## config.mk

```make
export PLATFORM = asap7
export DESIGN_NAME = stream_arbiter_mux_flat
export DESIGN_NICKNAME = d
export VERILOG_FILES = /design/src/rtl/stream_arbiter_mux_if.sv /design/src/rtl/stream_arbiter_mux.sv /design/src/flat_wrapper.sv
export SDC_FILE = /design/constraint.sdc
export NUM_CORES = 1
export LEC_CHECK = 0
export BUFFER_PORTS_ARGS = -buffer_cell BUFx2_ASAP7_75t_R
export CAP_MARGIN = 0
export CORE_AREA = 1 1 14.2 14.4
export CORNER = BC
export DETAILED_ROUTE_END_ITERATION = 16
export DIE_AREA = 0 0 15.2 15.4
export PLACE_DENSITY = 0.78
export SLEW_MARGIN = 20
export SYNTH_ARGS = -nofsm -noshare
export SYNTH_HDL_FRONTEND = slang
export SYNTH_SLANG_ARGS = --single-unit
```

## constraint.sdc

```tcl
# times in ps, capacitances in fF
create_clock -name clock -period 580 [get_ports clock]
set_input_delay 116 -clock clock [delete_from_list [all_inputs] [get_ports clock]]
set_output_delay 116 -clock clock [all_outputs]
set_load 3 [all_outputs]
```

## src/rtl/stream_arbiter_mux_if.sv

```systemverilog
// rtl/stream_arbiter_mux_if.sv - request/response bundle between requesters, arbiter and downstream port
// slave is the arbiter's view; master is the view of whoever drives requests and drains beats.
interface stream_arbiter_mux_if #(
  parameter int WIDTH    = 32,
  parameter int CHANNELS = 8
);
  localparam int SEL_W = $clog2(CHANNELS);

  logic [CHANNELS-1:0]       in_valid;
  logic [CHANNELS-1:0]       in_ready;
  logic [CHANNELS*WIDTH-1:0] in_data;
  logic                      out_valid;
  logic                      out_ready;
  logic [WIDTH-1:0]          out_data;
  logic [SEL_W-1:0]          out_sel;

  modport slave (
    input  in_valid, in_data, out_ready,
    output in_ready, out_valid, out_data, out_sel
  );

  modport master (
    output in_valid, in_data, out_ready,
    input  in_ready, out_valid, out_data, out_sel
  );
endinterface

```

## src/rtl/stream_arbiter_mux.sv

```systemverilog
// rtl/stream_arbiter_mux.sv - registered N-channel arbitrating stream mux
// One output register; round-robin (RR_MODE=1) or lowest-index-wins (RR_MODE=0) grant.
module stream_arbiter_mux #(
  parameter int WIDTH    = 32,
  parameter int CHANNELS = 8,
  parameter int RR_MODE  = 1
) (
  input logic                 clock,
  input logic                 reset_n,
  stream_arbiter_mux_if.slave bus
);
  localparam int SEL_W = $clog2(CHANNELS);

  generate
    if (CHANNELS < 2 || CHANNELS > 32) begin : g_bad_channels
      $error("stream_arbiter_mux: CHANNELS must be in 2..32");
    end
  endgenerate

  logic [SEL_W-1:0]    rr_ptr;
  logic [CHANNELS-1:0] grant;
  logic [SEL_W-1:0]    grant_idx;
  logic                grant_any;
  logic [WIDTH-1:0]    grant_data;
  logic                load;
  logic                out_valid_q;
  logic [WIDTH-1:0]    out_data_q;
  logic [SEL_W-1:0]    out_sel_q;

  assign load = !out_valid_q || bus.out_ready;

  // Scan starts at rr_ptr in round-robin mode, at 0 in fixed-priority mode; first valid wins.
  always_comb begin
    int idx;
    idx       = 0;
    grant_any = 1'b0;
    grant_idx = '0;
    grant     = '0;
    for (int k = 0; k < CHANNELS; k++) begin
      idx = (RR_MODE != 0) ? int'(rr_ptr) + k : k;
      if (idx >= CHANNELS) idx = idx - CHANNELS;
      if (!grant_any && bus.in_valid[SEL_W'(idx)]) begin
        grant_any = 1'b1;
        grant_idx = SEL_W'(idx);
      end
    end
    if (grant_any) grant[grant_idx] = 1'b1;
  end

  always_comb begin
    grant_data = '0;
    for (int i = 0; i < CHANNELS; i++) begin
      if (grant[i]) grant_data = bus.in_data[i*WIDTH +: WIDTH];
    end
  end

  // Gated by reset_n so no upstream beat is accepted while the stage is being cleared.
  assign bus.in_ready = (load && reset_n) ? grant : '0;

  always_ff @(posedge clock or negedge reset_n) begin
    if (!reset_n) begin
      out_valid_q <= 1'b0;
      out_data_q  <= '0;
      out_sel_q   <= '0;
      rr_ptr      <= '0;
    end else if (load) begin
      out_valid_q <= grant_any;
      if (grant_any) begin
        out_data_q <= grant_data;
        out_sel_q  <= grant_idx;
        if (RR_MODE != 0) begin
          rr_ptr <= (grant_idx == SEL_W'(CHANNELS - 1)) ? '0 : grant_idx + SEL_W'(1);
        end
      end
    end
  end

  assign bus.out_valid = out_valid_q;
  assign bus.out_data  = out_data_q;
  assign bus.out_sel   = out_sel_q;
endmodule
```

## src/flat_wrapper.sv

```systemverilog
// flat-port wrapper written by rule: the top's interface ports become plain ports
module stream_arbiter_mux_flat 
#(
  parameter int WIDTH    = 32,
  parameter int CHANNELS = 8,
  parameter int RR_MODE  = 1
)
  (clock, reset_n, bus_in_valid, bus_in_data, bus_out_ready, bus_in_ready, bus_out_valid, bus_out_data, bus_out_sel);
  stream_arbiter_mux_if #(.WIDTH(WIDTH), .CHANNELS(CHANNELS)) bus_i ();
  input logic clock;
  input logic reset_n;
  input wire logic [$bits(bus_i.in_valid)-1:0] bus_in_valid;
  input wire logic [$bits(bus_i.in_data)-1:0] bus_in_data;
  input wire logic [$bits(bus_i.out_ready)-1:0] bus_out_ready;
  output wire logic [$bits(bus_i.in_ready)-1:0] bus_in_ready;
  output wire logic [$bits(bus_i.out_valid)-1:0] bus_out_valid;
  output wire logic [$bits(bus_i.out_data)-1:0] bus_out_data;
  output wire logic [$bits(bus_i.out_sel)-1:0] bus_out_sel;
  assign bus_i.in_valid = bus_in_valid;
  assign bus_i.in_data = bus_in_data;
  assign bus_i.out_ready = bus_out_ready;
  assign bus_in_ready = bus_i.in_ready;
  assign bus_out_valid = bus_i.out_valid;
  assign bus_out_data = bus_i.out_data;
  assign bus_out_sel = bus_i.out_sel;
  stream_arbiter_mux #(.WIDTH(WIDTH), .CHANNELS(CHANNELS), .RR_MODE(RR_MODE)) u_core (.clock(clock), .reset_n(reset_n), .bus(bus_i));
endmodule
```

After elaboration in Yosys (flattened, before gate mapping)
Index checks and enable logic that the tools add are counted.
{"block": "totals", "input_bits": 267, "register_bits": 39, "elab_cells": 119, "out_inout_bits": 44}
{"block": "classes", "n_lt_le_gt_ge": 18, "n_addsub": 16, "n_mux": 61, "n_eq_ne": 1, "n_reduce_logical": 19}
{"cell": "32-bit 2-to-1 mux", "n": 8}
{"cell": "3-bit 2-to-1 mux", "n": 17}
{"cell": "3-bit by 5-bit < comparator with 1-bit output, second input constant", "n": 8}
{"cell": "4-bit greater-or-equal comparator, second input constant", "n": 7}
{"cell": "1-bit 2-to-1 mux", "n": 25}
{"cell": "1-bit binary-select mux with 3-bit select", "n": 8}
{"cell": "3-bit by 1-bit subtractor with 3-bit output, second input constant", "n": 8}
{"cell": "3-bit by 3-bit adder with 4-bit output, second input constant", "n": 4}
{"cell": "8-bit 2-to-1 mux", "n": 2}
{"cell": "1-bit logical AND", "n": 9}
{"cell": "3-bit by 2-bit adder with 4-bit output, second input constant", "n": 2}
{"cell": "1-bit zero test", "n": 8}
{"cell": "3-bit by 1-bit adder with 4-bit output, second input constant", "n": 1}
{"cell": "3-bit by 4-bit greater-or-equal comparator with 1-bit output, second input constant", "n": 1}
{"cell": "3-bit by 4-bit < comparator with 1-bit output, second input constant", "n": 1}
{"cell": "3-bit by 1-bit adder with 3-bit output, second input constant", "n": 1}
{"cell": "1-bit demux with 3-bit select", "n": 1}
{"cell": "3-bit equality test, second input constant", "n": 1}
{"cell": "3-bit by 1-bit greater-or-equal comparator with 1-bit output, second input constant", "n": 1}
{"cell": "2-bit AND reduction", "n": 1}
{"cell": "1-bit logical OR", "n": 1}

Logic depth before layout (Yosys ltp)
Gate-level depths: netlist of the first run.
{"block": "depth", "ltp_word": 40, "mapped_depth": 14, "mapped_depth_nobuf": 10}

Worst setup path before layout of the first run
OpenSTA, ideal clock, no wires.
{"block": "synth_timing", "path_type": "input port to output port", "start": "input bus_in_valid[5]", "end": "output bus_in_ready[5]", "setup_slack_ps": 90.7, "t_required_ps": 464.0, "path_buffers": 3, "arrival_ps": 373.3, "path_stages": 11, "cell_sequence": "NAND2x1 OA211x2 BUFx3 OR3x1 AND4x1 AND4x1 AO211x2 AND3x1 BUFx2 BUFx2 AND3x1"}
{"block": "synth_between", "elab_chain_len": 31, "word_cells_on_any_way": 61, "classes_between": "order compare: 2; mux: 44; reduce/logical: 15"}
{"element": "start: declaration", "line": "flat_wrapper.sv:12", "text": "input wire logic [$bits(bus_i.in_valid)-1:0] bus_in_valid;"}
{"element": "1-bit binary-select mux with 3-bit select", "line": "stream_arbiter_mux.sv:42", "text": "if (!grant_any && bus.in_valid[SEL_W'(idx)]) begin"}
{"element": "1-bit 2-to-1 mux (implied by the code) (2 in a row)", "line": "stream_arbiter_mux.sv:42"}
{"element": "1-bit 2-to-1 mux", "line": "stream_arbiter_mux.sv:42"}
{"element": "1-bit zero test", "line": "stream_arbiter_mux.sv:42"}
{"element": "1-bit logical AND", "line": "stream_arbiter_mux.sv:42"}
{"element": "1-bit 2-to-1 mux", "line": "stream_arbiter_mux.sv:42"}
{"element": "1-bit zero test", "line": "stream_arbiter_mux.sv:42"}
{"element": "1-bit logical AND", "line": "stream_arbiter_mux.sv:42"}
{"element": "(+14 left out)"}
{"element": "1-bit logical AND", "line": "stream_arbiter_mux.sv:42"}
{"element": "3-bit 2-to-1 mux", "line": "stream_arbiter_mux.sv:42"}
{"element": "3-bit by 4-bit < comparator with 1-bit output (implied by the code) / 3-bit by 1-bit greater-or-equal comparator with 1-bit output (equally long branches)", "line": "stream_arbiter_mux.sv:47", "text": "if (grant_any) grant[grant_idx] = 1'b1;"}
{"element": "1-bit logical AND (implied by the code)", "line": "stream_arbiter_mux.sv:47"}
{"element": "1-bit 2-to-1 mux (implied by the code)", "line": "stream_arbiter_mux.sv:47"}
{"element": "1-bit demux with 3-bit select", "line": "stream_arbiter_mux.sv:47"}
{"element": "8-bit 2-to-1 mux (*)", "line": "stream_arbiter_mux.sv:47"}
{"element": "8-bit 2-to-1 mux (*)", "line": "stream_arbiter_mux.sv:58", "text": "assign bus.in_ready = (load && reset_n) ? grant : '0;"}
{"element": "end: declaration", "line": "flat_wrapper.sv:15", "text": "output wire logic [$bits(bus_i.in_ready)-1:0] bus_in_ready;"}
Every way passes the cells marked *; elsewhere a longest branch is shown, timed or not. The select of a mux whose other input is x is not followed.

Worst setup path after layout of the first run
{"block": "layout_timing", "start": "register u_core.rr_ptr[1]", "end": "output bus_in_ready[2]"}
{"block": "layout_between", "elab_chain_len": 33, "word_cells_on_any_way": 92, "classes_between": "add/sub: 15; order compare: 10; mux: 52; reduce/logical: 15"}
{"element": "start: declaration", "line": "stream_arbiter_mux.sv:20", "text": "logic [SEL_W-1:0] rr_ptr;"}
{"element": "start signal: assignment", "line": "stream_arbiter_mux.sv:72", "text": "rr_ptr <= (grant_idx == SEL_W'(CHANNELS - 1)) ? '0 : grant_idx + SEL_W'(1);"}
{"element": "branches (longest 31 deep; another with 3-bit by 1-bit adder with 4-bit output)"}
{"element": "8-bit 2-to-1 mux (*)", "line": "stream_arbiter_mux.sv:47"}
{"element": "8-bit 2-to-1 mux (*)", "line": "stream_arbiter_mux.sv:58"}
Mark *: on every way between the ends. The select of a mux whose other input is x is not followed.

==> reports/metrics.cfg, run 1 <==
[timing]
finalCritPeriodShare_pct=96.64
hold_violations=0
slew_violations=0
relSlewSlack_pct=47.56
fin_skew_ps=2.752
setup-tns-final_ps=0
period_needed_ps=560.5
max_freq_mhz=1784
setup_violations=0
rsz0062_at_grt=false
worstMarginPinSlew_ps=167.8

[clock_network]
cts.path.max_buffers=2
root_buffer=BUFx4
numClockSinks=39
hold_buffers=0
cts_resized=0
clkLatencyLatePin_ps=44
post-cts-setup-buffers=0
htree_levels=2
cts_tree=built
clk_pin_slew_worst_paths_ps=20
cts_buffers=5

[setup_path]
cp-end-kind=primary output
max_stage_delay_ps=73
required_ps=464
crit_buf_inv=2
worstPathArrival_ps=445
cpMaxStageDelayCell=DFFASRHQNx1
worstSetupPathType=reg -> out
crit_chain=BUFx3, NAND2x2, XNOR2x2, NOR3x1, OR4x1, OR5x1, AO32x1, NAND3x2, AND3x1, BUFx2
cpLargestDelayFamily=simple AND/OR/NAND/NOR gates
crit_path_start_kind=flop
critical_path.max_fanout=25

[synthesis]
synth_area_per_cell_um2=0.1213
ys_seq_area_share_pct=19.23
yosysWarnings=1
synth-async-reset-ratio_pct=100.0
ys_seq_elements=39
netlist_instances=634
netlist_area_um2=76.88
ys_types=43
yosys_most_used_dff=DFFASRHQNx1

[global_route]
grt_pass1_wl_um=4313
grt_max_degree=63
grt_overflow=0
grt_usage_pct=14.69
grt_pass1_vias=7558

[final_layout]
multi_input_area_um2=54.94
diodes=0
nNetsFinal=1213
final_util_pct=58.59
finish.instance_area_um2=101.7
area_growth_pct=32.30
ff_latch_area_um2=14.78
fillers=1010
drive_above_1_share_pct=52.80

[route]
drc=0
ant_nets=0
dr.first_iter.drc_count=221
vias=8308
via_per_inst=7.950
wl_um=2951
drtPass1Iterations=4
routedWlPerCell_um=2.824

[die]
io_pins=311
die-area_um2=234.1
initial_core_util_pct=44.28
die_h_um=15.40
rows=49
die_x_um=15.20
core_um2=173.6

[placed_design]
placedInstanceArea_um2=100.6
io_buffer_count=310
hpwlAfterDp_um=2305
place.gp.congestion=0.6382

[min_path]
hold_class=reg -> reg

[job]
cap_violations=0

[status]
status=complete, no violations

==> per-layer routing <==
metal / global-route usage (%) / up-vias / wire [µm]
M7: 0 / - / 0
M6: 0 / 0 / 0
M5: 5.889 / 0 / 188
M4: 6.481 / 154 / 529
M3: 27.50 / 852 / 1308
M2: 32.43 / 4269 / 925
M1: - / 3033 / -
==> sequential cells by signal, indices dropped and copies added (netlist names) <==
signal,cells
u_core.bus.out_data,32
u_core.bus.out_sel,3
u_core.rr_ptr,3
u_core.bus.out_valid,1
==> per-stage QoR <==
stage	worst slack (ps)	hold slack (ps)	cells
after floorplan	90.66	46.91	672
after global placement	52.74	48.05	1036
after detailed placement	50.93	48.15	1036
after CTS	9.179	48.46	1044
after global routing	6.563	50.29	1045
final	19.49	47.91	1045
==> worst min-delay path, delay by kind of cell (launching register included) <==
family,cells,cell delay [ps]
AOI/OAI and AO/OA,1,15
DFF,1,40
buffers and inverters,1,7
==> path summary, 6_finish.rpt <==
path / from / to / slack (ps) / cells past startpoint
hold / removal: u_core.bus.out_sel[0]$_DFFE_PN0P_ / u_core.bus.out_sel[0]$_DFFE_PN0P_ / 48 / 2
setup reg to reg: u_core.rr_ptr[1]$_DFFE_PN0P_ / u_core.bus.out_data[7]$_DFFE_PN0P_ / 48 / 12
max in group asynchronous: reset_n / u_core.bus.out_data[19]$_DFFE_PN0P_ / 452 / 2
setup / recovery: u_core.rr_ptr[1]$_DFFE_PN0P_ / bus_in_ready[2] / 19 / 10
min in group asynchronous: reset_n / u_core.bus.out_data[29]$_DFFE_PN0P_ / 92 / 2
hold reg to reg: u_core.bus.out_sel[0]$_DFFE_PN0P_ / u_core.bus.out_sel[0]$_DFFE_PN0P_ / 48 / 2
==> final cells by class <==
class / count / share of cell area (%)
sequential: 39 / 14.54
clock buffer: 7 / 0.8458
tap: 98 / 2.810
inverter: 48 / 2.150
tie: 39 / 1.677
timing repair buffer: 329 / 23.88
multi-input combinational: 484 / 54.01
clock inverter: 1 / 0.08601
==> kinds of logic after synthesis <==
group | after synthesis | share of synthesized area [%]
other | 1 | 0.05689
xor gates and xnor gates | 5 | 1.043
DFF | 39 | 19.23
buffers and inverters | 110 | 9.425
AOI/OAI and AO/OA | 193 | 34.93
and+or+nand+nor | 286 | 35.31
==> synthesized netlist by cell type (all sizes together), types with 8 or more instances <==
| library cell | instances | share of area (%) |
|---|---|---|
| AND3 | 101 | 12 |
| BUF | 62 | 6.6 |
| AND2 | 57 | 6.5 |
| INV | 48 | 2.8 |
| NAND2 | 43 | 5.0 |
| DFFASRHQN | 39 | 19 |
| AO221 | 30 | 5.7 |
| AO32 | 28 | 4.2 |
| OA31 | 28 | 8.0 |
| AO21 | 26 | 3.0 |
| OA211 | 25 | 3.8 |
| AND4 | 24 | 3.2 |
| OA21 | 23 | 3.1 |
| OR5 | 21 | 3.2 |
| OR3 | 14 | 1.6 |
| NOR3 | 8 | 1.7 |
==> cells in the final DEF, fill, tap and decap left out, types with 23 or more instances in the layout <==
cell,synthesis,final
AO221x1,30,30
BUFx2,51,310
OA211x2,25,25
NAND2x1,42,42
DFFASRHQNx1,39,39
AO32x1,28,28
AND3x1,100,100
AND4x1,24,24
AND2x2,57,57
INVx1,46,46
TIEHIx1,1,39
AO21x1,25,25
OA21x2,23,23
OA31x2,28,28
Power of run 1 is left out: the tool's default activity adds up to more than one toggle a clock period on the data nets, which glitch-free logic cannot reach.
==> inputs of run 2 (changes only) <==
--- a/config.mk
+++ b/config.mk
@@ -5,13 +5,14 @@
 export SDC_FILE = /design/constraint.sdc
 export NUM_CORES = 1
 export LEC_CHECK = 0
+export ABC_AREA = 1
 export BUFFER_PORTS_ARGS = -buffer_cell BUFx2_ASAP7_75t_R
 export CAP_MARGIN = 0
-export CORE_AREA = 1 1 14.2 14.4
+export CORE_AREA = 1 1 15.9 16.1
 export CORNER = BC
 export DETAILED_ROUTE_END_ITERATION = 16
-export DIE_AREA = 0 0 15.2 15.4
-export PLACE_DENSITY = 0.78
+export DIE_AREA = 0 0 16.9 17.1
+export PLACE_DENSITY = 0.75
 export SLEW_MARGIN = 20
 export SYNTH_ARGS = -nofsm -noshare
 export SYNTH_HDL_FRONTEND = slang
==> reports/metrics.cfg, run 2 <==
[synthesis]
netlist.area_leader.share_pct=15.02  ; -4.2 points
synth_most_common_cell=NOR2x1
netlist_area_um2=98.43  ; +28%
synth_area_per_cell_um2=0.1159  ; -4.4%
yosys.area.top_type=DFFASRHQNx1
synth_common_cells=NOR2x1 (139), INVx1 (123), NAND2x1 (95)
yosys-top-cells-area=DFFASRHQNx1 (15%), NOR2x1 (12%), NAND3x1 (12%), NOR3x1 (11%), AOI21x1 (10%)
ys_seq_area_share_pct=15.02  ; -4.2 points
netlist_instances=849  ; +34%
yosys_most_used_dff=DFFASRHQNx1
yosysWarnings=1  ; unchanged
ys_seq_elements=39  ; unchanged
ys_types=34  ; -21%
synth-async-reset-ratio_pct=100.0  ; unchanged

[timing]
slew_violations=0  ; unchanged
finalCritPeriodShare_pct=95.08  ; -1.6 points
rsz0062_at_grt=false
period_needed_ps=551.5  ; -9.026 ps
hold_violations=0  ; unchanged
worstMarginPinSlew_ps=260.5  ; +92.74 ps
fin_skew_ps=2.062  ; -0.6896 ps
setup_violations=0  ; unchanged
whs_ps=47.89  ; -0.01320 ps
setup-tns-final_ps=0  ; unchanged
relSlewSlack_pct=18.58  ; -29 points
max_freq_mhz=1813  ; +1.6%

[min_path]
min_from=u_core.bus.out_data[15]$_DFFE_PN0P_
hold_class=reg -> reg
whs_path_depth=3  ; +1
hold_end=u_core.bus.out_data[15]$_DFFE_PN0P_

[global_route]
grt_pass1_wl_um=4402  ; +2.1%
use_m2_pct=27.74  ; -4.7 points
grt_max_degree=65  ; +3.2%
grt_overflow=0  ; unchanged
m4_usage_pct=4.735  ; -1.7 points
use_m3_pct=21.71  ; -5.8 points
grt_usage_pct=12.14  ; -2.6 points
grt-busiest-layer=M2
grt_pass1_vias=7990  ; +5.7%

[route]
dr.first_iter.drc_count=102  ; -54%
drc=0  ; unchanged
via_per_inst=6.731  ; -15%
vias=8629  ; +3.9%
drtPass1Iterations=4  ; unchanged
ant_nets=0  ; unchanged
wl_um=2963  ; +0.41%
routedWlPerCell_um=2.311  ; -18%

[clock_network]
cts_buffers=5  ; unchanged
htree_levels=2  ; unchanged
cts_tree=built
numClockSinks=39  ; unchanged
clkLatencyLatePin_ps=43  ; about the same
cts.path.max_buffers=2  ; unchanged
clk_pin_slew_worst_paths_ps=18  ; -2 ps
root_buffer=BUFx4
hold_buffers=0  ; unchanged

[die]
die_x_um=16.90  ; +11%
rows=55  ; +12%
io_pins=311  ; unchanged
core_um2=220.5  ; +27%
die_h_um=17.10  ; +11%
die-area_um2=289.0  ; +23%
initial_core_util_pct=44.63  ; +0.35 points

[setup_path]
r2r_setup_slack_ps=64  ; +17 ps
crit_path_start_kind=flop
r2r_end=u_core.bus.out_data[30]$_DFFE_PN0P_
required_ps=464  ; about the same
cp-end-kind=primary output
rr_worst_depth=17  ; +5
worstReg2RegStart=u_core.rr_ptr[1]$_DFFE_PN0P_
worstPathArrival_ps=435  ; -9 ps
critical_path.max_fanout=15  ; -40%
worstSetupPathType=reg -> out

[final_layout]
area_growth_pct=25.77
ff_latch_area_um2=14.78  ; unchanged
diodes=0  ; unchanged
drive_above_1_share_pct=37.54  ; -15 points
fillers=1262  ; +25%
largest_register_ffs=32  ; unchanged
multi_input_area_um2=72.64  ; +32%
nNetsFinal=1438  ; +19%
layout_common_cells=BUFx2 (310), NOR2x1 (139), INVx1 (122), NAND2x1 (95), AOI21x1 (85)
layout_commonest_cell=BUFx2

[placed_design]
place.gp.congestion=0.6070  ; -4.9%
io_buffer_count=310  ; unchanged
hpwlAfterDp_um=2404  ; +4.3%

[status]
status=complete, no violations

[job]
cap_violations=0  ; unchanged

-- run 2: cell count changes after synthesis, moves of 30 or more --
cell and delta:
AO221x1 -30, NAND3x1 +68, AND3x1 -92, INVx1 +77, NAND2x1 +53, AOI21x1 +83, NOR2x1 +137, BUFx2 -35
NOR3x1 +59
-- run 2: final cells by class --
cell class,count,area share (%)
sequential,39,11.94
tap,110,2.591
timing repair buffer,331,19.97
multi-input combinational,627,58.67
tie,39,1.378
inverter,128,4.640
clock inverter,1,0.05889
clock buffer,7,0.7420
-- run 2: worst max-delay path by stage --
| stage | endpoint | startpoint | cells past startpoint | slack [ps] |
|---|---|---|---|---|
| finish | bus_in_ready[6] | u_core.rr_ptr[1]$_DFFE_PN0P_ | 14 | 29 |
| global route | bus_in_ready[6] | u_core.rr_ptr[1]$_DFFE_PN0P_ | 14 | 12 |
| CTS | bus_in_ready[6] | u_core.rr_ptr[0]$_DFFE_PN0P_ | 15 | 9 |
| detailed placement | bus_in_ready[6] | u_core.rr_ptr[0]$_DFFE_PN0P_ | 15 | 59 |
| global placement | bus_in_ready[6] | u_core.rr_ptr[0]$_DFFE_PN0P_ | 17 | 68 |
| floorplan | bus_in_ready[0] | bus_in_valid[4] | 15 | 87 |
-- run 2: cell families after synthesis --
family / count (synthesis) / synth area share [%]
xor gates and xnor gates: 6 / 0.9776
AOI/OAI and AO/OA: 154 / 19.70
other: 1 / 0.04444
and+or+nand+nor: 467 / 52.97
buffers and inverters: 182 / 11.29
DFF: 39 / 15.02
-- run 2: timing repair --
| action | 4_1_cts | 5_1_grt |
|---|---|---|
| resized for setup | 0 | 1 |
| setup buffers | 0 | 3 |
| endpoints found under the setup margin | 0 | 4 |
-- run 2: metal layers --
layer  routed length [µm]  vias up
M7                      0        -
M6                      0        0
M5                    230        0
M4                    402      177
M3                   1265      707
M2                   1064     4440
M1                      -     3305
-- run 2: critical path: stages (launching register included) --
cell and delay [ps]:
DFFASRHQNx1 74, BUFx3 34, NOR2x1 14, XOR2x2 31
AND3x1 25, NOR2x1 11, INVx1 23, NOR3x2 28
NAND2x2 17, NOR2x1 13, AO21x2 37, INVx5 26
NOR2x2 15, AND3x1 14, BUFx2 17
-- run 2: through the flow --
stage          instances  worst slack, ps  instance area, µm²  utilization [%]
2_1_floorplan        887            87.30               100.1                -
3_3_place_gp        1271            67.59               122.5            55.56
3_5_place_dp        1271            59.30               122.5            55.56
4_1_cts             1279            9.296               123.5            56.01
5_1_grt             1282            11.78               123.8            56.14
6_report            1282            28.52               123.8            56.14
Power of run 2 is left out for the same reason.
==> inputs of run 3 (changes only) <==
--- a/config.mk
+++ b/config.mk
@@ -8,11 +8,11 @@
 export ABC_AREA = 1
 export BUFFER_PORTS_ARGS = -buffer_cell BUFx2_ASAP7_75t_R
 export CAP_MARGIN = 0
-export CORE_AREA = 1 1 15.9 16.1
+export CORE_AREA = 1 1 18.2 14.2
 export CORNER = BC
 export DETAILED_ROUTE_END_ITERATION = 16
-export DIE_AREA = 0 0 16.9 17.1
-export PLACE_DENSITY = 0.75
+export DIE_AREA = 0 0 19.2 15.2
+export PLACE_DENSITY = 0.74
 export SLEW_MARGIN = 20
 export SYNTH_ARGS = -nofsm -noshare
 export SYNTH_HDL_FRONTEND = slang
==> reports/metrics.cfg, run 3 (same netlist as run 2, synthesis figures left out) <==
[status]
status=complete, no violations

[timing]
finalCritPeriodShare_pct=97.16  ; +2.1 points
rsz0062_at_grt=false
setup_violations=0  ; unchanged
max_freq_mhz=1774  ; -2.1%
fin_skew_ps=2.111  ; +0.04919 ps
setup-tns-final_ps=0  ; unchanged
worstMarginPinSlew_ps=272.1  ; +11.56 ps
slew_violations=0  ; unchanged
hold_violations=0  ; unchanged
relSlewSlack_pct=14.97  ; -3.6 points
period_needed_ps=563.6  ; +12.07 ps

[clock_network]
cts_buffers=5  ; unchanged
numClockSinks=39  ; unchanged
htree_levels=2  ; unchanged
clkLatencyLatePin_ps=44  ; about the same
cts_tree=built
cts.path.max_buffers=2  ; unchanged
root_buffer=BUFx4
clk_pin_slew_worst_paths_ps=19  ; about the same

[final_layout]
ff_latch_area_um2=14.78  ; unchanged
area_growth_pct=25.31
fillers=1283  ; +1.7%
diodes=0  ; unchanged
final_util_pct=55.42  ; -0.71 points
multi_input_area_um2=72.64  ; unchanged
largest_register_ffs=32  ; unchanged
drive_above_1_share_pct=37.60  ; +0.053 points
nNetsFinal=1439  ; +0.070%
layout_commonest_cell=BUFx2
layout_common_cells=BUFx2 (311), NOR2x1 (139), INVx1 (122), NAND2x1 (95), AOI21x1 (85)

[min_path]
hold_class=reg -> reg

[route]
vias=8582  ; -0.54%
routedWlPerCell_um=2.348  ; +1.6%
drc=0  ; unchanged
drtPass1Iterations=6  ; +2
dr.first_iter.drc_count=148  ; +45%
ant_nets=0  ; unchanged
wl_um=2979  ; +0.54%
via_per_inst=6.763  ; +0.47%

[global_route]
grt_pass1_wl_um=4420  ; +0.41%
use_m2_pct=29.37  ; +1.6 points
use_m3_pct=20.89  ; -0.82 points
grt_overflow=0  ; unchanged
grt_usage_pct=12.25  ; +0.12 points
grt_max_degree=65  ; unchanged
grt-busiest-layer=M2
m4_usage_pct=4.818  ; +0.084 points
grt_pass1_vias=7949  ; -0.51%

[die]
die_x_um=19.20  ; +14%
initial_core_util_pct=44.23  ; -0.41 points
io_pins=311  ; unchanged
rows=48  ; -13%
core_um2=222.5  ; +0.92%
die_h_um=15.20  ; -11%
die-area_um2=291.8  ; +0.99%

[placed_design]
hpwlAfterDp_um=2433  ; +1.2%
place.gp.congestion=0.6089  ; +0.31%
io_buffer_count=310  ; unchanged

[setup_path]
cp-end-kind=primary output
cpMaxStageDelayCell=DFFASRHQNx1
max_stage_delay_ps=56  ; -18 ps
r2r_setup_slack_ps=67  ; +2 ps
required_ps=464  ; about the same
crit_chain=BUFx3, NOR2x1, XOR2x2, AND3x1, NOR2x1, INVx1, NOR3x2, NAND2x2, NOR2x1, AO21x2, INVx6, NOR2x2, AND3x1, BUFx2
path_common_cell=NOR2x1
critical_path.max_fanout=22  ; +7
worstSetupPathType=reg -> out
worstPathArrival_ps=448  ; +12 ps
crit_path_start_kind=flop

[job]
cap_violations=0  ; unchanged

run 3: cell types whose count changed in the layout (fill, tap and decap cells not counted), sizes merged:
| cell | delta |
|---|---|
| BUF | +1 |
run 3: final timing paths:
path,startpoint,endpoint,depth (start not counted)
max,u_core.rr_ptr[0]$_DFFE_PN0P_,bus_in_ready[6],14
min,u_core.bus.out_data[27]$_DFFE_PN0P_,u_core.bus.out_data[27]$_DFFE_PN0P_,3
max reg2reg,u_core.rr_ptr[2]$_DFFE_PN0P_,u_core.bus.out_data[4]$_DFFE_PN0P_,19
min reg2reg,u_core.bus.out_data[27]$_DFFE_PN0P_,u_core.bus.out_data[27]$_DFFE_PN0P_,3
max in group asynchronous,reset_n,u_core.rr_ptr[2]$_DFFE_PN0P_,1
min in group asynchronous,reset_n,u_core.bus.out_data[8]$_DFFE_PN0P_,1
run 3: metrics by stage:
| stage | hold WS [ps] | instances | worst slack (ps) | instance area [µm²] |
|---|---|---|---|---|
| finish | 47.65 | 1269 | 16.45 | 123.3 |
| global route | 49.40 | 1269 | 3.515 | 123.3 |
| detailed placement | 47.72 | 1255 | 42.85 | 121.8 |
| CTS | 48.28 | 1263 | 7.688 | 122.7 |
| floorplan | 51.31 | 887 | 87.30 | 100.1 |
| global placement | 47.31 | 1255 | 50.14 | 121.8 |
run 3: worst max-delay path, delay by kind of cell, from the launching register on:
kind	cells	cell delay (ps)
DFF	1	56
and+or+nand+nor	8	145
AOI/OAI and AO/OA	1	43
buffers and inverters	4	104
xor gates and xnor gates	1	32
run 3: metal layers:
layer	routed length (µm)	vias up	share of wire (%)
M1	-	3307	-
M2	1160	4415	39
M3	1192	684	40
M4	416	176	14
M5	211	0	7.1
M6	0	0	0
M7	0	-	0
run 3: final cells by class:
type                            instances  share of cell area (%)
Inverter                              128                   4.669
Clock buffer                            7                  0.6619
Clock inverter                          1                 0.07092
Multi-Input combinational cell        627                   58.89
Tap cell                               96                   2.269
Timing Repair Buffer                  332                   20.07
Tie cell                               39                   1.383
Sequential cell                        39                   11.99
run 3: repair_timing:
| action | CTS | global route |
|---|---|---|
| endpoints found under the setup margin | 0 | 7 |
| setup buffers | 0 | 6 |
| hold buffers | 0 | 0 |
| resized for setup | 0 | 2 |
Power of run 3 is left out for the same reason.
